This run uses the IHP SG13G2 PDK with a modified .lib file. The gates' delay, capacitance and power values were changed, so the results differ from those of the original IHP SG13G2. The other PDK files (.lef, .gds, wire RC) are unchanged.

==> src/rtl/ahb_pkg.sv <==
// ahb_pkg: shared AHB transfer codes, arbiter states and one-hot helper
package ahb_pkg;
  localparam logic [1:0] HTRANS_IDLE   = 2'b00;
  localparam logic [1:0] HTRANS_BUSY   = 2'b01;
  localparam logic [1:0] HTRANS_NONSEQ = 2'b10;
  localparam logic [1:0] HTRANS_SEQ    = 2'b11;
  typedef enum logic [1:0] {PARK, GRANT, LOCKED} arb_state_e;
  function automatic logic [2:0] oh2idx(input logic [7:0] oh);
    logic [2:0] idx;
    idx = '0;
    for (int i = 0; i < 8; i++) idx = oh[i] ? (idx | 3'(i)) : idx;
    return idx;
  endfunction
endpackage

==> src/rtl/ahb_rr_picker.sv <==
// ahb_rr_picker: rotating-priority selector that considers the current owner last
module ahb_rr_picker #(
  parameter int N = 4,
  parameter int W = 2
) (
  input  logic [N-1:0] req,
  input  logic [W-1:0] ptr,
  input  logic [N-1:0] owner,
  output logic [N-1:0] win,
  output logic         valid
);
  logic [N-1:0] others;
  function automatic logic [W-1:0] wrap(input int v);
    return W'(v % N);
  endfunction
  // descending scan so the nearest requester after ptr overwrites farther ones
  always_comb begin
    others = req & ~owner;
    win = '0;
    for (int k = N; k >= 1; k--) win = others[wrap(int'(ptr) + k)] ? (N'(1) << wrap(int'(ptr) + k)) : win;
    win = (others == '0) ? (req & owner) : win;
    valid = |req;
  end
endmodule

==> src/rtl/ahb_bus_arbiter.sv <==
// ahb_bus_arbiter: round-robin AHB arbiter with tenure beat limit and lock support
module ahb_bus_arbiter
  import ahb_pkg::*;
#(
  parameter int NUM_MASTERS    = 4,
  parameter int MIDX_W         = 2,
  parameter int DEFAULT_MASTER = 0,
  parameter int MAX_HOLD       = 4
) (
  input  logic                   hclk,
  input  logic                   hrst,
  input  logic [NUM_MASTERS-1:0] hbusreq,
  input  logic [NUM_MASTERS-1:0] hlock,
  input  logic [1:0]             htrans,
  input  logic                   hready,
  output logic [NUM_MASTERS-1:0] hgrant,
  output logic [MIDX_W-1:0]      hmaster,
  output logic                   hmastlock
);
  localparam logic [NUM_MASTERS-1:0] DEF_OH = NUM_MASTERS'(1) << DEFAULT_MASTER;
  localparam logic [MIDX_W-1:0] DEF_IDX = MIDX_W'(DEFAULT_MASTER);
  localparam logic [7:0] HOLD_MAX = 8'(MAX_HOLD);
  arb_state_e state, state_nx;
  logic [7:0] hold_cnt, hold_nx;
  logic [MIDX_W-1:0] rr_ptr, rr_nx, gidx, pidx;
  logic [NUM_MASTERS-1:0] pick, grant_nx;
  logic pick_valid, active, arb;
  ahb_rr_picker #(.N(NUM_MASTERS), .W(MIDX_W)) u_picker (
    .req(hbusreq),
    .ptr(rr_ptr),
    .owner(hgrant),
    .win(pick),
    .valid(pick_valid)
  );
  // next-state, grant, hold counter and pointer; everything freezes while hready is low
  always_comb begin
    gidx = MIDX_W'(oh2idx(8'(hgrant)));
    pidx = MIDX_W'(oh2idx(8'(pick)));
    active = hready && (htrans == HTRANS_NONSEQ || htrans == HTRANS_SEQ);
    arb = hready && (state == PARK || (state == GRANT && (!hbusreq[gidx] || hold_cnt == HOLD_MAX)));
    grant_nx = arb ? (pick_valid ? pick : DEF_OH) : hgrant;
    rr_nx = (arb && pick_valid) ? pidx : rr_ptr;
    hold_nx = arb ? 8'd0 : (active && hold_cnt != HOLD_MAX) ? hold_cnt + 8'd1 : hold_cnt;
    state_nx = arb ? (pick_valid ? (hlock[pidx] ? LOCKED : GRANT) : PARK)
             : (hready && state == LOCKED && !hlock[gidx]) ? GRANT : state;
  end
  // state and output registers; hmaster follows hgrant one ready cycle later
  always_ff @(posedge hclk) begin
    if (hrst) begin
      state <= PARK;
      hgrant <= DEF_OH;
      hold_cnt <= '0;
      rr_ptr <= DEF_IDX;
      hmaster <= DEF_IDX;
      hmastlock <= 1'b0;
    end else begin
      state <= state_nx;
      hgrant <= grant_nx;
      hold_cnt <= hold_nx;
      rr_ptr <= rr_nx;
      if (hready) begin
        hmaster <= gidx;
        hmastlock <= hlock[gidx];
      end
    end
  end
endmodule
==> config.mk <==
export PLATFORM = ihp-sg13g2
export DESIGN_NAME = ahb_bus_arbiter
export DESIGN_NICKNAME = d
export VERILOG_FILES = /design/src/rtl/ahb_pkg.sv /design/src/rtl/ahb_rr_picker.sv /design/src/rtl/ahb_bus_arbiter.sv
export SDC_FILE = /design/constraint.sdc
export NUM_CORES = 1
export LEC_CHECK = 0
export BUFFER_PORTS_ARGS = -buffer_cell sg13g2_buf_2
export CORE_AREA = 24 24 87 90
export DETAILED_ROUTE_END_ITERATION = 7
export DIE_AREA = 0 0 111 114
export LIB_FILES = /design/modified/sg13g2_stdcell_typ_1p20V_25C.lib
export MAX_ROUTING_LAYER = Metal4
export PLACE_DENSITY_LB_ADDON = 0.08
export SYNTH_ARGS = -nofsm -noshare
export SYNTH_HDL_FRONTEND = slang
export SYNTH_HIERARCHICAL = 1
export SYNTH_SLANG_ARGS = --single-unit
export TNS_END_PERCENT = 10
==> constraint.sdc <==
create_clock -name hclk -period 2.3 [get_ports hclk]
set_input_delay 0.345 -clock hclk [delete_from_list [all_inputs] [get_ports hclk]]
set_output_delay 0.345 -clock hclk [all_outputs]
set_load 0.01 [all_outputs]
==> ihp-sg13g2_excerpts/config.mk <==
# Some lines of ihp-sg13g2/config.mk
# The design's config.mk overrides what is set with ?=.
export DONT_USE_CELLS += \
sg13g2_lgcp_1 \
sg13g2_sighold \
sg13g2_slgcp_1 \
sg13g2_dfrbp_2
export MIN_ROUTING_LAYER    ?= Metal2
export MAX_ROUTING_LAYER    ?= Metal5
==> ihp-sg13g2_excerpts/tech.lef <==
# Some lines of ihp-sg13g2/lef/sg13g2_tech.lef
LAYER Metal1
  TYPE ROUTING ;
  DIRECTION HORIZONTAL ;
  PITCH 0.42 ;
  WIDTH 0.16 ;
END Metal1
LAYER Metal2
  TYPE ROUTING ;
  DIRECTION VERTICAL ;
  PITCH 0.48 ;
  WIDTH 0.20 ;
END Metal2
LAYER Metal3
  TYPE ROUTING ;
  DIRECTION HORIZONTAL ;
  PITCH 0.42 ;
  WIDTH 0.20 ;
END Metal3
LAYER Metal4
  TYPE ROUTING ;
  DIRECTION VERTICAL ;
  PITCH 0.48 ;
  WIDTH 0.20 ;
END Metal4
LAYER Metal5
  TYPE ROUTING ;
  DIRECTION HORIZONTAL ;
  PITCH 0.42 ;
  WIDTH 0.20 ;
END Metal5
# Some lines of ihp-sg13g2/lef/sg13g2_stdcell.lef
SITE CoreSite
  CLASS CORE ;
  SIZE 0.48 BY 3.78 ;
END CoreSite
==> ihp-sg13g2_excerpts/setRC.tcl <==
# Some lines of ihp-sg13g2/setRC.tcl
# kohm/um and pF/um, for estimates until the routed wires are extracted.
set_layer_rc -layer Metal2 -resistance 2.53519E-03 -capacitance 1.69121E-04
set_layer_rc -layer Metal3 -resistance 1.54329E-03 -capacitance 1.82832E-04
set_layer_rc -layer Metal4 -resistance 6.31424E-04 -capacitance 1.66454E-04
set_layer_rc -layer Metal5 -resistance 6.84051E-04 -capacitance 8.57431E-05
set_wire_rc -signal -resistance 2.07259E-03 -capacitance 1.73072E-04
set_wire_rc -clock -resistance 2.48603E-03 -capacitance 1.44812E-04
==> ihp-sg13g2_excerpts/modified/cells.lib <==
/* modified .lib (not the original values) */
/* An excerpt, not the whole library; the values are the modified ones that the flow read. It holds,
   for a selection of cell families, the type with the most total area after synthesis of the first
   run. It also covers part of the worst setup path after synthesis of the first run. Some of that
   path's arcs have their delay table, with only the index points near the path's slews and loads.
   Where several tables fit an arc's edges, the slowest sets its delay; tables that set no delay on
   this path are left out. Further tables are examples, with their first few index points only.
   Other cells, attributes and tables are omitted. */
/* /design/modified/sg13g2_stdcell_typ_1p20V_25C.lib (modified) */
library (sg13g2_stdcell_typ_1p20V_25C) {
  delay_model : table_lookup;
  capacitive_load_unit (1,pf);
  leakage_power_unit : "1pW";
  time_unit : "1ns";
  voltage_unit : "1V";
  input_threshold_pct_fall : 50;
  input_threshold_pct_rise : 50;
  nom_voltage : 1.2;
  output_threshold_pct_fall : 50;
  output_threshold_pct_rise : 50;
  slew_lower_threshold_pct_fall : 20;
  slew_lower_threshold_pct_rise : 20;
  slew_upper_threshold_pct_fall : 80;
  slew_upper_threshold_pct_rise : 80;
  power_lut_template (POWER_7x7ds1) {
    variable_1 : input_transition_time;
    variable_2 : total_output_net_capacitance;
  }
  lu_table_template (TIMING_DELAY_7x7ds1) {
    variable_1 : input_net_transition;
    variable_2 : total_output_net_capacitance;
  }
  power_lut_template (passive_POWER_7x1ds1) {
    variable_1 : input_transition_time;
  }
  cell (sg13g2_a21oi_1) {
    area : 9.072;
    cell_leakage_power : 52.6594;
    pin (Y) {
      direction : "output";
      function : "!((A1*A2)+B1)";
    }
    pin (A1) {
      direction : "input";
      capacitance : 0.0030742;
    }
    pin (A2) {
      direction : "input";
      capacitance : 0.00311048;
    }
    pin (B1) {
      direction : "input";
      capacitance : 0.00293586;
    }
  }
  cell (sg13g2_a221oi_1) {
    area : 14.5152;
    pin (Y) {
      direction : "output";
      function : "!((A1*A2)+(B1*B2)+C1)";
      timing () {
        related_pin : "A2";
        timing_sense : negative_unate;
        timing_type : combinational;
        when : "(A1 * B1 * !B2 * !C1)";
        cell_rise (TIMING_DELAY_7x7ds1) {
          index_1 ("0.0186, 0.0966, 0.174");
          index_2 ("0.001, 0.0234");
          values ( \
            "0.124552, 0.334193", \
            "0.156332, 0.367293", \
            "0.177922, 0.391883" \
          );
        }
      }
    }
    pin (A1) {
      direction : "input";
      capacitance : 0.00302588;
    }
    pin (A2) {
      direction : "input";
      capacitance : 0.00306252;
    }
    pin (B1) {
      direction : "input";
      capacitance : 0.00298302;
    }
    pin (B2) {
      direction : "input";
      capacitance : 0.003081;
    }
    pin (C1) {
      direction : "input";
      capacitance : 0.00291302;
    }
  }
  cell (sg13g2_a22oi_1) {
    area : 10.8486;
    pin (Y) {
      direction : "output";
      function : "!((A1*A2)+(B1*B2))";
      timing () {
        related_pin : "B2";
        timing_sense : negative_unate;
        timing_type : combinational;
        when : "(A1 * !A2)";
        cell_rise (TIMING_DELAY_7x7ds1) {
          index_1 ("0.0186, 0.0966");
          index_2 ("0.001, 0.0234");
          values ( \
            "0.0513206, 0.190357", \
            "0.0805542, 0.227486" \
          );
        }
      }
    }
    pin (A1) {
      direction : "input";
      capacitance : 0.00316568;
    }
    pin (A2) {
      direction : "input";
      capacitance : 0.0031576;
    }
    pin (B1) {
      direction : "input";
      capacitance : 0.00309863;
    }
    pin (B2) {
      direction : "input";
      capacitance : 0.0030757;
    }
  }
  cell (sg13g2_and2_1) {
    area : 9.072;
    cell_leakage_power : 86.6943;
    pin (X) {
      direction : "output";
      function : "(A*B)";
      timing () {
        related_pin : "A";
        timing_sense : positive_unate;
        timing_type : combinational;
        cell_rise (TIMING_DELAY_7x7ds1) {
          index_1 ("0.0186, 0.0966, 0.174");
          index_2 ("0.001, 0.0234");
          values ( \
            "0.0510491, 0.104013", \
            "0.0758351, 0.129549", \
            "0.0921005, 0.14645" \
          );
        }
      }
    }
    pin (A) {
      direction : "input";
      capacitance : 0.00259341;
    }
    pin (B) {
      direction : "input";
      capacitance : 0.00258684;
    }
  }
  cell (sg13g2_buf_16) {
    area : 45.36;
    cell_leakage_power : 498.74;
    pin (X) {
      direction : "output";
      function : "A";
      timing () {
        related_pin : "A";
        timing_sense : positive_unate;
        timing_type : combinational;
        cell_rise (TIMING_DELAY_7x7ds1) {
          index_1 ("0.0186, 0.0966, 0.174");
          index_2 ("0.001, 0.3744");
          values ( \
            "0.0419772, 0.0974565", \
            "0.0702075, 0.126582", \
            "0.0885195, 0.146406" \
          );
        }
      }
    }
    pin (A) {
      direction : "input";
      capacitance : 0.0124464;
    }
  }
  cell (sg13g2_dfrbpq_1) {
    area : 48.9888;
    cell_leakage_power : 362.466;
    pin (Q) {
      direction : "output";
      function : "IQ";
      timing () {
        related_pin : "CLK";
        timing_sense : non_unate;
        timing_type : rising_edge;
        cell_rise (TIMING_DELAY_7x7ds1) {
          index_1 ("0.0186, 0.0966, 0.174");
          index_2 ("0.001, 0.0234");
          values ( \
            "0.134428, 0.190538", \
            "0.166739, 0.223344", \
            "0.188815, 0.245315" \
          );
        }
      }
    }
    pin (CLK) {
      direction : "input";
      capacitance : 0.00221574;
      internal_power () {
        rise_power (passive_POWER_7x1ds1) {
          index_1 ("0.0186, 0.0966, 0.174");
          values ( \
            "0.0134771, 0.0130058, 0.013038" \
          );
        }
      }
    }
    pin (D) {
      direction : "input";
      capacitance : 0.0011357;
    }
    pin (RESET_B) {
      direction : "input";
      capacitance : 0.00406933;
    }
    ff (IQ,IQN) {
      clear : "RESET_B'";
      clocked_on : "CLK";
      next_state : "D";
    }
  }
  cell (sg13g2_inv_1) {
    area : 5.4432;
    cell_leakage_power : 48.5125;
    pin (Y) {
      direction : "output";
      function : "!(A)";
      timing () {
        related_pin : "A";
        timing_sense : negative_unate;
        timing_type : combinational;
        cell_rise (TIMING_DELAY_7x7ds1) {
          index_1 ("0.0186, 0.0966");
          index_2 ("0.001, 0.0234, 0.039");
          values ( \
            "0.0197421, 0.081501, 0.123012", \
            "0.0382401, 0.122284, 0.165448" \
          );
        }
      }
    }
    pin (A) {
      direction : "input";
      capacitance : 0.0025807;
    }
  }
  cell (sg13g2_mux2_1) {
    area : 18.144;
    cell_leakage_power : 118.243;
    pin (X) {
      direction : "output";
      function : "(!S*A0)+(S*A1)";
      timing () {
        related_pin : "S";
        timing_sense : negative_unate;
        timing_type : combinational;
        when : "(A0 * !A1)";
        cell_fall (TIMING_DELAY_7x7ds1) {
          index_1 ("0.0186, 0.0966");
          index_2 ("0.001, 0.0234");
          values ( \
            "0.142765, 0.210825", \
            "0.177152, 0.245137" \
          );
        }
      }
    }
    pin (A0) {
      direction : "input";
      capacitance : 0.00214102;
    }
    pin (A1) {
      direction : "input";
      capacitance : 0.00222115;
    }
    pin (S) {
      direction : "input";
      capacitance : 0.00388874;
    }
  }
  cell (sg13g2_nand2b_1) {
    area : 9.072;
    pin (Y) {
      direction : "output";
      function : "!(!A_N*B)";
      timing () {
        related_pin : "A_N";
        timing_sense : positive_unate;
        timing_type : combinational;
        cell_fall (TIMING_DELAY_7x7ds1) {
          index_1 ("0.0186, 0.0966, 0.174");
          index_2 ("0.001, 0.0234, 0.039");
          values ( \
            "0.0695418, 0.176141, 0.247269", \
            "0.105292, 0.212551, 0.283849", \
            "0.127472, 0.23506, 0.306361" \
          );
        }
      }
    }
    pin (A_N) {
      direction : "input";
      capacitance : 0.0017489;
    }
    pin (B) {
      direction : "input";
      capacitance : 0.00235979;
    }
  }
  cell (sg13g2_nand3b_1) {
    area : 12.7008;
    pin (Y) {
      direction : "output";
      function : "!(!A_N*B*C)";
      timing () {
        related_pin : "C";
        timing_sense : negative_unate;
        timing_type : combinational;
        cell_rise (TIMING_DELAY_7x7ds1) {
          index_1 ("0.0186, 0.0966, 0.174");
          index_2 ("0.001, 0.0234, 0.039");
          values ( \
            "0.0349757, 0.106695, 0.155021", \
            "0.0689609, 0.15523, 0.204584", \
            "0.0886312, 0.194778, 0.248923" \
          );
        }
      }
    }
    pin (A_N) {
      direction : "input";
      capacitance : 0.0017336;
    }
    pin (B) {
      direction : "input";
      capacitance : 0.00231901;
    }
    pin (C) {
      direction : "input";
      capacitance : 0.00233208;
    }
  }
  cell (sg13g2_nand4_1) {
    area : 10.8864;
    cell_leakage_power : 56.7745;
    pin (Y) {
      direction : "output";
      function : "!(A*B*C*D)";
      internal_power () {
        related_pin : "D";
        rise_power (POWER_7x7ds1) {
          index_1 ("0.0186, 0.0966, 0.174");
          index_2 ("0.001, 0.0234");
          values ( \
            "0.00187236, 0.00184229", \
            "0.00171016, 0.00177555", \
            "0.00172831, 0.00173089" \
          );
        }
      }
    }
    pin (A) {
      direction : "input";
      capacitance : 0.0022394;
    }
    pin (B) {
      direction : "input";
      capacitance : 0.00234807;
    }
    pin (C) {
      direction : "input";
      capacitance : 0.00236267;
    }
    pin (D) {
      direction : "input";
      capacitance : 0.00233949;
    }
  }
  cell (sg13g2_nor3_1) {
    area : 9.072;
    cell_leakage_power : 74.1656;
    pin (Y) {
      direction : "output";
      function : "!(A+B+C)";
      timing () {
        related_pin : "A";
        timing_sense : negative_unate;
        timing_type : combinational;
        cell_rise (TIMING_DELAY_7x7ds1) {
          index_1 ("0.0186, 0.0966");
          index_2 ("0.001, 0.0234, 0.039");
          values ( \
            "0.0575749, 0.206702, 0.309107", \
            "0.076755, 0.227238, 0.329964" \
          );
        }
      }
      internal_power () {
        related_pin : "C";
        rise_power (POWER_7x7ds1) {
          index_1 ("0.0186, 0.0966");
          index_2 ("0.001, 0.0234");
          values ( \
            "0.00383913, 0.00426143", \
            "0.00366466, 0.00398416" \
          );
        }
      }
    }
    pin (A) {
      direction : "input";
      capacitance : 0.00216791;
    }
    pin (B) {
      direction : "input";
      capacitance : 0.00217603;
    }
    pin (C) {
      direction : "input";
      capacitance : 0.00208711;
    }
  }
  cell (sg13g2_o21ai_1) {
    area : 9.072;
    cell_leakage_power : 73.4512;
    pin (Y) {
      direction : "output";
      function : "!((A1+A2)*B1)";
      timing () {
        related_pin : "B1";
        timing_sense : negative_unate;
        timing_type : combinational;
        when : "(!A1 * A2)";
        cell_fall (TIMING_DELAY_7x7ds1) {
          index_1 ("0.0186, 0.0966, 0.174");
          index_2 ("0.001, 0.0234");
          values ( \
            "0.025342, 0.104099", \
            "0.0425945, 0.136871", \
            "0.0517559, 0.164886" \
          );
        }
      }
    }
    pin (A1) {
      direction : "input";
      capacitance : 0.00354013;
    }
    pin (A2) {
      direction : "input";
      capacitance : 0.00350763;
    }
    pin (B1) {
      direction : "input";
      capacitance : 0.00337011;
    }
  }
  cell (sg13g2_or4_1) {
    area : 14.5152;
    cell_leakage_power : 55.849;
    pin (X) {
      direction : "output";
      function : "(A+B+C+D)";
      timing () {
        related_pin : "A";
        timing_sense : positive_unate;
        timing_type : combinational;
        cell_fall (TIMING_DELAY_7x7ds1) {
          index_1 ("0.0186, 0.0966");
          index_2 ("0.001, 0.0234");
          values ( \
            "0.249675, 0.366211", \
            "0.284763, 0.401271" \
          );
        }
      }
    }
    pin (A) {
      direction : "input";
      capacitance : 0.00196677;
    }
    pin (B) {
      direction : "input";
      capacitance : 0.00189783;
    }
    pin (C) {
      direction : "input";
      capacitance : 0.00187294;
    }
    pin (D) {
      direction : "input";
      capacitance : 0.00181054;
    }
  }
  cell (sg13g2_tiehi) {
    area : 7.2576;
    cell_leakage_power : 45.8722;
    pin (L_HI) {
      direction : "output";
      function : "1";
    }
  }
  cell (sg13g2_xnor2_1) {
    area : 14.5152;
    cell_leakage_power : 111.017;
    pin (Y) {
      direction : "output";
      function : "!(A^B)";
      timing () {
        related_pin : "A";
        timing_sense : non_unate;
        timing_type : combinational;
        cell_rise (TIMING_DELAY_7x7ds1) {
          index_1 ("0.0186, 0.0966");
          index_2 ("0.001, 0.0234");
          values ( \
            "0.0549401, 0.188279", \
            "0.0827572, 0.220769" \
          );
        }
      }
    }
    pin (A) {
      direction : "input";
      capacitance : 0.00399147;
    }
    pin (B) {
      direction : "input";
      capacitance : 0.0036127;
    }
  }
}
(results with the modified .lib)
The excerpt's cells in the synthesized netlist of the first run
{ "synth_cell_usage": {"columns": ["cell_type", "n", "total_area_um2"], "rows": [
  ["dfrbpq_1", 19, 930.8],
  ["nand4_1", 14, 152.4],
  ["nor3_1", 13, 117.9],
  ["a21oi_1", 11, 99.8],
  ["o21ai_1", 10, 90.7],
  ["nand2b_1", 9, 81.6],
  ["inv_1", 11, 59.9],
  ["a221oi_1", 4, 58.1],
  ["xnor2_1", 4, 58.1],
  ["buf_16", 1, 45.4],
  ["or4_1", 3, 43.5],
  ["and2_1", 4, 36.3],
  ["mux2_1", 2, 36.3],
  ["nand3b_1", 2, 25.4],
  ["a22oi_1", 2, 21.7],
  ["tiehi", 1, 7.3],
  ["types not in the excerpt (16)", 46, 473.6],
  ["all cells", 156, 2338.7]
]} }

Worst setup path after synthesis of the first run, arc by arc
No wires, ideal clock.
{ "synth_path_start": {"path_type": "input -> register", "input_arrival_ns": 0.3450} }
{ "synth_path_arcs": {"columns": ["cell_type", "arc", "edges", "input_slew_ns", "fanout", "load_cap_pF", "arc_delay_ns", "out_arrival_ns"], "rows": [
  ["nand2b_2", "B->Y", "rise->fall", 0.0000, 6, 0.0128, 0.0526, 0.3976],
  ["or4_1", "A->X", "fall->fall", 0.0597, 1, 0.0022, 0.2746, 0.6722],
  ["nand3b_1", "C->Y", "fall->rise", 0.0532, 4, 0.0117, 0.0872, 0.7595],
  ["mux2_1", "S->X", "rise->fall", 0.0833, 1, 0.0030, 0.1774, 0.9369],
  ["a22oi_1", "B2->Y", "fall->rise", 0.0359, 1, 0.0035, 0.0733, 1.0101],
  ["o21ai_1", "B1->Y", "rise->fall", 0.0741, 2, 0.0040, 0.0495, 1.0596],
  ["nand2b_1", "A_N->Y", "fall->fall", 0.0378, 1, 0.0030, 0.0879, 1.1476],
  ["a221oi_1", "A2->Y", "fall->rise", 0.0376, 1, 0.0011, 0.1335, 1.2811]
]} }
{ "synth_path_end": {"arrival_ns": 1.2811, "t_required_ns": 2.1807, "path_slack_ns": 0.8996} }

(results with the modified .lib)
==> impl_metrics.env, run 1 <==
export IMPL_status="finished clean"
export IMPL_crit_type="input pin to flip-flop"
export IMPL_path_clk_slew_ps=40
export IMPL_cts_tree="built"
export IMPL_drv_fanout=0
export IMPL_core_area_sq_um=3800
export IMPL_drv_slew=0
export IMPL_htree_levels=2
export IMPL_clk_latency_ps=130
export IMPL_diodes=0
export IMPL_p_leak_nw=62.2
export IMPL_tightest_slew_ps=376
export IMPL_clock_fmax_mhz=667
export IMPL_fin_setup_tns_ps=0
export IMPL_gp_congestion=0.629
export IMPL_clkSinkCount=19
export IMPL_multi_input_area_sq_um=1210
export IMPL_drc=0
export IMPL_comb_power_share_pct=18.3
export IMPL_via_per_inst=6.35
export IMPL_grt_remaining_overflow=0
export IMPL_metal2_length_mm=2.45
export IMPL_nWellTaps=0
export IMPL_ir_worst_vdd_mv=2.34
export IMPL_chipHeight_um=114
export IMPL_die_area_sq_um=12700
export IMPL_setup_viol_count_final=0
export IMPL_power_switching_mw=0.166
export IMPL_vias=1257
export IMPL_synth_main_ff_cell="dfrbpq_1"
export IMPL_hold_violations=0
export IMPL_power_density_nw_per_um2=332
export IMPL_grt_pass1_wl_mm=7.15
export IMPL_first_iter_violations=75
export IMPL_crit_required_ps=2310
export IMPL_die_x_um=111
export IMPL_arrival_ps=1510
export IMPL_grt_pass1_vias=1226
export IMPL_wl_metal4_um=222
export IMPL_cts_root_buffer="buf_2"
export IMPL_synth_seq_cells=19
export IMPL_fin_nets=212
export IMPL_synth_cell_types=32
export IMPL_syn_area_per_cell_sq_um=15.0
export IMPL_antenna_found_initial=0
export IMPL_post_route_min_period_ps=1500
export IMPL_initial_core_util_pct=61.5
export IMPL_detailed_place_hpwl_mm=3.41
export IMPL_clock_path_buffers=2
export IMPL_fin_hold_ws_ps=282
export IMPL_end_kind="flip-flop"
export IMPL_p_seq_share_pct=69.2
export IMPL_synthTopCellsByArea="dfrbpq_1 (40%), nand4_1 (6.5%), nor3_1 (5.0%)"
export IMPL_synth_most_common_cell="dfrbpq_1"
export IMPL_grt_usage_pct=7.15
export IMPL_ff_latch_area_sq_um=931
export IMPL_hp_class="flip-flop to flip-flop"
export IMPL_numCtsBuffers=5
export IMPL_final_core_util_pct=68.8
export IMPL_netlist_area_leader_share_pct=39.8
export IMPL_finClkSkew_ps=7.37
export IMPL_first_pass_iters=4
export IMPL_grt_max_degree=9
export IMPL_area_growth_pct=11.9
export IMPL_layout_setup_ws_ps=801
export IMPL_slew_limit_headroom_pct=85.0
export IMPL_synth_area_sq_um=2340
export IMPL_wl_per_cell_um=21.3
export IMPL_p_clk_share_pct=12.4
export IMPL_cts_hold_buf=0
export IMPL_drive_above_1_share_pct=14.1
export IMPL_metal3_length_mm=1.53
export IMPL_yosysWarnings=4
export IMPL_fin_cells=198
export IMPL_yosysSeqAreaShare_pct=39.8
export IMPL_antenna_left=0
export IMPL_p_int_mw=0.702
export IMPL_rsz0062_at_grt="false"
export IMPL_drv_cap=0
export IMPL_dp_cells=192
export IMPL_start_kind="input pin"
export IMPL_layout_worst_path_cycle_share_pct=65.2
export IMPL_dp_slack_ps=667
export IMPL_fillers=181
export IMPL_wl_mm=4.21
export IMPL_rows=16
export IMPL_post_synth_top_area_cell="dfrbpq_1"
export IMPL_netlist_top_cells_count="dfrbpq_1 (19), nand4_1 (14), nor3_1 (13)"
export IMPL_cts_setup_buffers=0
export IMPL_switching_share_pct=19.1
export IMPL_synthCells=156
export IMPL_io_buffers=18
export IMPL_io_pins=20
export IMPL_cts_resized=0
export IMPL_path_max_fanout=5
## critical path, stage by stage
cell	delay, ps
buf_2	50
nor2b_1	150
or4_1	180
nand3b_1	190
mux2_1	180
a22oi_1	90
o21ai_1	70
nand2b_1	100
a221oi_1	150
## placed cells by master (no fill, tap or decap), types with 4 or more instances in the layout
cell type and instances:
buf_2 23, dfrbpq_1 19, tiehi 19, nand4_1 14
nor3_1 13, inv_1 12, a21oi_1 11, o21ai_1 10
nor2_1 9, nand2b_1 9, nand3_1 9, buf_1 9
nor2b_1 4, and2_1 4, a221oi_1 4, xor2_1 4
xnor2_1 4
## state kept, by name, summed over array words and instances, names as in the netlist
name       cells
state          2
hmaster        2
rr_ptr         2
hgrant         4
hold_cnt       8
hmastlock      1
## area by class of cell
type / instances / area share [%]
clock buffer: 5 / 1.73
clock inverter: 1 / 0.208
inverter: 11 / 2.29
multi-input combinational: 116 / 46.2
sequential: 19 / 35.6
tie: 19 / 5.27
timing repair buffer: 27 / 8.73
## power groups by stage
stage / Sequential [mW] / Clock [mW] / Combinational (mW)
6_report: 0.601 / 0.108 / 0.159
2_1_floorplan: 0.606 / 0 / 0.124
4_1_cts: 0.601 / 0.111 / 0.159
5_1_grt: 0.603 / 0.126 / 0.183
3_5_place_dp: 0.607 / 0 / 0.158
3_3_place_gp: 0.605 / 0 / 0.153
## final timing paths
kind | cells past startpoint | slack, ps | start | to
worst min-delay path | 2 | 280 | hmaster[1] | hmaster[1]
worst max-delay path | 9 | 800 | hbusreq[0] | state[0]
worst max register to register | 8 | 850 | hgrant[1] | state[0]
worst min register to register | 2 | 280 | hmaster[1] | hmaster[1]
## per-layer routing
| metal | part of all wire, % | track usage (%) | vias to the layer above |
|---|---|---|---|
| Metal1 | - | - | 641 |
| Metal2 | 58 | 14.7 | 577 |
| Metal3 | 36 | 6.68 | 39 |
| Metal4 | 5.3 | 0.193 | 0 |
| Metal5 | 0 | - | - |
## logic make-up (layout without fill, tap and decap cells)
family                    Yosys count  count (layout)  synth area share, %
muxes                               3               3                 2.41
xor gates and xnor gates            8               8                 4.97
other                               1              19                0.310
buffers and inverters              20              44                 8.15
AOI/OAI and AO/OA                  28              28                 12.1
and+or+nand+nor                    77              77                 32.3
DFF                                19              19                 39.8
## metrics by stage
| step | instance area, sq um | total power [mW] |
|---|---|---|
| final | 2620 | 0.868 |
| after global routing | 2620 | 0.912 |
| after CTS | 2620 | 0.871 |
| after detailed placement | 2570 | 0.765 |
| after global placement | 2570 | 0.758 |
| after floorplan | 2470 | 0.730 |
(Power assumes the default switching activity.)
==> inputs of run 2 (changes only) <==
--- a/config.mk
+++ b/config.mk
@@ -6,9 +6,9 @@
 export NUM_CORES = 1
 export LEC_CHECK = 0
 export BUFFER_PORTS_ARGS = -buffer_cell sg13g2_buf_2
-export CORE_AREA = 24 24 87 90
+export CORE_AREA = 24 24 93 96
 export DETAILED_ROUTE_END_ITERATION = 7
-export DIE_AREA = 0 0 111 114
+export DIE_AREA = 0 0 117 120
 export LIB_FILES = /design/modified/sg13g2_stdcell_typ_1p20V_25C.lib
 export MAX_ROUTING_LAYER = Metal4
 export PLACE_DENSITY_LB_ADDON = 0.08
==> constraint.sdc (replaced) <==
create_clock -name hclk -period 1.3 [get_ports hclk]
set_input_delay 0.195 -clock hclk [delete_from_list [all_inputs] [get_ports hclk]]
set_output_delay 0.195 -clock hclk [all_outputs]
set_load 0.01 [all_outputs]
(results with the modified .lib)
==> run 2 against run 1 <==
  * Utilization down 8.1 points
  * Critical path depth unchanged
  * Highest routed layer unchanged
  * Clock power up 76%
  * Wire length up 12%
  * The flow now finishes with violations (setup timing)
  * Via count up 3.6%
  * First-iteration DRC count up 64%
  * Die area up 11%
  * Power up 84%
  * Sequential cell count unchanged
  * Register-to-register slack worse by 930 ps
  * Clock-buffer cell count unchanged
==> impl_metrics.env, run 2 (synthesized netlist as in run 1, its figures left out) <==
export IMPL_grt_pass1_vias=1335
export IMPL_path_common_cell="nand2b_1"
export IMPL_area_growth_pct=21.3
export IMPL_drc=0
export IMPL_post_route_min_period_ps=1380
export IMPL_rows=18
export IMPL_io_pins=20
export IMPL_first_iter_violations=123
export IMPL_via_per_inst=5.74
export IMPL_cpMaxStageDelayCell="or4_1"
export IMPL_total_power_mw=1.60
export IMPL_whs_endpoint="hmastlock"
export IMPL_finClkSkew_ps=9.46
export IMPL_io_buffers=18
export IMPL_worstPathCellList="nand2b_1 -> a21oi_1 -> or4_1 -> nand3b_1 -> mux2_1 -> a22oi_1 -> o21ai_1 -> nand2b_1 -> a221oi_1"
export IMPL_status="finished with violations"
export IMPL_min_path_cells=2
export IMPL_drv_cap=0
export IMPL_clk_latency_ps=140
export IMPL_end_kind="flip-flop"
export IMPL_htree_levels=2
export IMPL_cts_root_buffer="buf_2"
export IMPL_rr_startpoint="hgrant[3]"
export IMPL_tightest_slew_ps=195
export IMPL_die_area_sq_um=14000
export IMPL_layout_common_cells="buf_1 (36), buf_2 (25), tiehi (19), dfrbpq_1 (17), nand4_1 (14)"
export IMPL_crit_required_ps=1310
export IMPL_hp_class="input pin to flip-flop"
export IMPL_layout_setup_ws_ps=-79.5
export IMPL_vias=1302
export IMPL_hp_start="hrst"
export IMPL_gp_congestion=0.602
export IMPL_arrival_ps=1390
export IMPL_crit_type="flip-flop to flip-flop"
export IMPL_antenna_left=0
export IMPL_rsz0062_at_grt="true"
export IMPL_hold_violations=0
export IMPL_power_density_nw_per_um2=563
export IMPL_initial_core_util_pct=50.1
export IMPL_slowest_delay_ps=280
export IMPL_grt_usage_pct=6.96
export IMPL_fin_nets=241
export IMPL_final_common_cell="buf_1"
export IMPL_core_area_sq_um=4670
export IMPL_first_pass_iters=4
export IMPL_cts_tree="built"
export IMPL_fin_cells=227
export IMPL_diodes=0
export IMPL_dp_slack_ps=-99.0
export IMPL_largest_register_ffs=8
export IMPL_chipHeight_um=120
export IMPL_reg_top3="hold_cnt x8, hgrant x4"
export IMPL_nWellTaps=0
export IMPL_clkSinkCount=19
export IMPL_clock_path_buffers=2
export IMPL_drv_slew=0
export IMPL_dp_cells=218
export IMPL_violations="setup timing"
export IMPL_slew_limit_headroom_pct=92.2
export IMPL_regMostFlops="hold_cnt"
export IMPL_grt_pass1_wl_mm=7.88
export IMPL_fillers=269
export IMPL_final_core_util_pct=60.7
export IMPL_drv_fanout=0
export IMPL_grt_max_degree=9
export IMPL_antenna_found_initial=0
export IMPL_cp_top_family="simple AND/OR/NAND/NOR gates"
export IMPL_worst_path_buf_inv=0
export IMPL_layout_worst_path_cycle_share_pct=106
export IMPL_numCtsBuffers=5
export IMPL_rrSetupSlack_ps=-80
export IMPL_clock_fmax_mhz=725
export IMPL_stdcell_area_sq_um=2840
export IMPL_wl_per_cell_um=20.7
export IMPL_reg2reg_to="state[0]"
export IMPL_r2r_cells=9
export IMPL_path_max_fanout=2
export IMPL_dpl_cell_area_sq_um=2760
export IMPL_p_leak_nw=90.7
export IMPL_wl_mm=4.70
export IMPL_ir_worst_vdd_mv=5.74
export IMPL_grt_remaining_overflow=0
export IMPL_drive_above_1_share_pct=14.1
export IMPL_setup_viol_count_final=2
export IMPL_detailed_place_hpwl_mm=3.79
export IMPL_die_x_um=117
export IMPL_start_kind="flip-flop"
export IMPL_path_clk_slew_ps=40
## run 2: cell types whose count changed in the layout (fill, tap and decap cells not counted), sizes merged
cell and change:
buf +29
## run 2: how the worst max path moves through the flow
stage	cells after the start	to	slack, ps	from
after floorplan	8	state[0]	-5	hgrant[1]
after global placement	10	state[0]	-70	hbusreq[3]
after detailed placement	10	state[0]	-100	hbusreq[3]
after CTS	9	state[0]	-40	hgrant[3]
after global routing	9	state[0]	-160	hgrant[3]
final	9	state[0]	-80	hgrant[3]
## run 2: layer usage
layer | up-vias | global-route usage, % | wire (um)
Metal4 | 0 | 0.137 | 115
Metal5 | - | - | 0
Metal3 | 32 | 6.06 | 1600
Metal2 | 574 | 15.0 | 2990
Metal1 | 696 | - | -
## run 2: worst register-to-register path, stage by stage (launching register included)
cell and delay, ps:
dfrbpq_1 150, nand2b_1 90, a21oi_1 40, or4_1 280, nand3b_1 100, mux2_1 180, a22oi_1 80, o21ai_1 70
nand2b_1 110, a221oi_1 160
## run 2: report_power, final
part | internal, mW | switching [mW]
Clock | 0.0815 | 0.109
Sequential | 1.04 | 0.0179
Combinational | 0.164 | 0.185
## run 2: timing repair
action                                  in CTS  in global routing
hold buffers                                 0                  0
setup buffers                                0                  3
resized for setup                            0                  2
endpoints found under the setup margin       2                  4
pin swaps                                    1                  8
cloned                                       0                  0
## run 2: cell type report
type                            count  area [sq um]  share of cell area (%)
Multi-Input combinational cell    116          1210                    42.7
Sequential cell                    19           934                    32.9
Timing Repair Buffer               56           443                    15.6
Tie cell                           19           138                    4.86
Inverter                           11          59.9                    2.11
Clock buffer                        5          45.4                    1.60
Clock inverter                      1          5.44                   0.192
## run 2: stage by stage
stage / setup TNS, ps / hold WS, ps
after global routing: -305 / 151
after global placement: -122 / 261
final: -90.2 / 165
after floorplan: -5.12 / 247
after detailed placement: -175 / 264
after CTS: -54.3 / 159
==> inputs of run 3 (changes only) <==
--- a/config.mk
+++ b/config.mk
@@ -6,9 +6,9 @@
 export NUM_CORES = 1
 export LEC_CHECK = 0
 export BUFFER_PORTS_ARGS = -buffer_cell sg13g2_buf_2
-export CORE_AREA = 24 24 93 96
+export CORE_AREA = 24 24 94 97
 export DETAILED_ROUTE_END_ITERATION = 7
-export DIE_AREA = 0 0 117 120
+export DIE_AREA = 0 0 118 121
 export LIB_FILES = /design/modified/sg13g2_stdcell_typ_1p20V_25C.lib
 export MAX_ROUTING_LAYER = Metal4
 export PLACE_DENSITY_LB_ADDON = 0.08
(results with the modified .lib)
==> run 3 against run 2 <==
  * Clock power rose by 50%
  * Worst setup slack got worse by 12 ps
  * Sequential cell count did not move
  * Wire length rose by 2.5%
  * Sequential share of layout area fell by 0.64 points
  * Register-to-register slack barely moved
  * The run still ends with setup timing unresolved
  * Die area rose by 1.7%
  * Hold slack improved by 31 ps
  * Combinational power rose by 3%
  * Maximum frequency fell by 0.87%
==> impl_metrics.env, run 3 (synthesized netlist as in run 1, its figures left out) <==
export IMPL_nWellTaps=0
export IMPL_first_iter_violations=114
export IMPL_crit_type="flip-flop to flip-flop"
export IMPL_gp_congestion=0.589
export IMPL_violations="setup timing"
export IMPL_io_buffers=18
export IMPL_layout_common_cells="buf_1 (32), buf_2 (22), tiehi (19), dfrbpq_1 (17), nand4_1 (14)"
export IMPL_vias=1274
export IMPL_clkSinkCount=19
export IMPL_grt_pass1_wl_mm=7.98
export IMPL_stdcell_area_sq_um=2890
export IMPL_regMostFlops="hold_cnt"
export IMPL_metal2_length_mm=2.63
export IMPL_first_pass_iters=4
export IMPL_reg_top3="hold_cnt x8, hgrant x4"
export IMPL_diodes=0
export IMPL_post_route_min_period_ps=1390
export IMPL_detailed_place_hpwl_mm=3.87
export IMPL_crit_required_ps=1310
export IMPL_fin_hold_ws_ps=196
export IMPL_wl_metal4_um=173
export IMPL_path_max_fanout=2
export IMPL_clock_fmax_mhz=719
export IMPL_p_leak_nw=89.9
export IMPL_finClkSkew_ps=6.10
export IMPL_slew_limit_headroom_pct=89.2
export IMPL_grt_pass1_vias=1362
export IMPL_wl_mm=4.82
export IMPL_hold_violations=0
export IMPL_htree_levels=2
export IMPL_grt_remaining_overflow=0
export IMPL_grt_max_degree=9
export IMPL_drv_slew=0
export IMPL_drc=0
export IMPL_power_density_nw_per_um2=590
export IMPL_clock_path_buffers=2
export IMPL_numCtsBuffers=5
export IMPL_metal3_length_mm=2.02
export IMPL_core_area_sq_um=4740
export IMPL_die_area_sq_um=14300
export IMPL_initial_core_util_pct=49.4
export IMPL_tightest_slew_ps=271
export IMPL_fillers=279
export IMPL_antenna_found_initial=0
export IMPL_setup_viol_count_final=2
export IMPL_wl_per_cell_um=21.3
export IMPL_ir_worst_vdd_mv=6.53
export IMPL_drive_above_1_share_pct=16.8
export IMPL_chipHeight_um=121
export IMPL_antenna_left=0
export IMPL_cts_hold_buf=0
export IMPL_start_kind="flip-flop"
export IMPL_grt_usage_pct=6.98
export IMPL_io_pins=20
export IMPL_dpl_cell_area_sq_um=2750
export IMPL_layout_worst_path_cycle_share_pct=107
export IMPL_fin_nets=238
export IMPL_cts_tree="built"
export IMPL_clk_latency_ps=130
export IMPL_arrival_ps=1400
export IMPL_via_per_inst=5.64
export IMPL_hp_class="input pin to flip-flop"
export IMPL_drv_cap=0
export IMPL_rsz0062_at_grt="true"
export IMPL_multi_input_area_sq_um=1230
export IMPL_largest_register_ffs=8
export IMPL_path_clk_slew_ps=30
export IMPL_end_kind="flip-flop"
export IMPL_final_common_cell="buf_1"
export IMPL_cts_root_buffer="buf_4"
export IMPL_rows=18
export IMPL_layout_setup_ws_ps=-91.6
export IMPL_area_growth_pct=23.7
export IMPL_drv_fanout=0
export IMPL_status="finished with violations"
export IMPL_die_x_um=118
export IMPL_ff_latch_area_sq_um=934
-- run 3: cell types whose count changed in the layout (fill, tap and decap cells not counted) --
cell / previous run / this run
buf_1: 36 / 32
a21oi_1: 11 / 9
buf_2: 25 / 22
nand2b_2: 2 / 3
buf_8: 0 / 1
buf_4: 0 / 5
nand2b_1: 9 / 8
a21oi_2: 0 / 2
-- run 3: timing repair --
action	4_1_cts	5_1_grt
gates cloned	0	0
pin swaps	3	11
setup buffers	1	1
endpoints found under the setup margin	2	15
resized for setup	0	8
-- run 3: critical path, stage by stage (launching register included) --
cell and delay, ps:
dfrbpq_2 160, nand2b_2 100, a21oi_2 50, or4_1 260, nand3b_1 80, buf_1 60, mux2_1 150, a22oi_1 100
o21ai_1 70, nand2b_1 110, a221oi_1 140
-- run 3: metal layers --
layer | global-route usage, % | share of wire (%) | vias to the layer above
Metal5 | - | 0 | -
Metal4 | 0.135 | 3.6 | 0
Metal3 | 7.54 | 42 | 35
Metal2 | 13.1 | 55 | 543
Metal1 | - | - | 696
-- run 3: worst paths after layout --
| kind | from | slack [ps] | endpoint | cells after the start |
|---|---|---|---|---|
| worst max-delay path | hgrant[2] | -90 | state[0] | 10 |
| worst min-delay path | hrst | 200 | hgrant[1] | 2 |
| worst max register to register | hgrant[2] | -90 | state[0] | 10 |
| worst min register to register | hmaster[1] | 270 | hmaster[1] | 2 |
-- run 3: cell type report --
type / instances / area share [%]
Timing Repair Buffer: 53 / 15.2
Inverter: 11 / 2.07
Multi-Input combinational cell: 116 / 42.4
Clock buffer: 7 / 3.01
Sequential cell: 19 / 32.3
Tie cell: 19 / 4.77
Clock inverter: 1 / 0.188
-- run 3: metrics by stage --
stage	util, %	worst slack [ps]	cells	power, mW	TNS (ps)
after floorplan	-	-5.12	174	1.29	-5.12
after global placement	58.0	-89.9	216	1.39	-155
after detailed placement	58.0	-159	216	1.41	-268
after CTS	60.2	-82.2	225	1.70	-129
after global routing	61.1	-184	226	1.79	-362
final	61.1	-91.6	226	1.71	-153
-- run 3: where the power goes --
| part | internal [mW] | switching, mW |
|---|---|---|
| combinational | 0.170 | 0.192 |
| sequential | 1.04 | 0.0201 |
| clock | 0.166 | 0.119 |
| total | 1.38 | 0.331 |
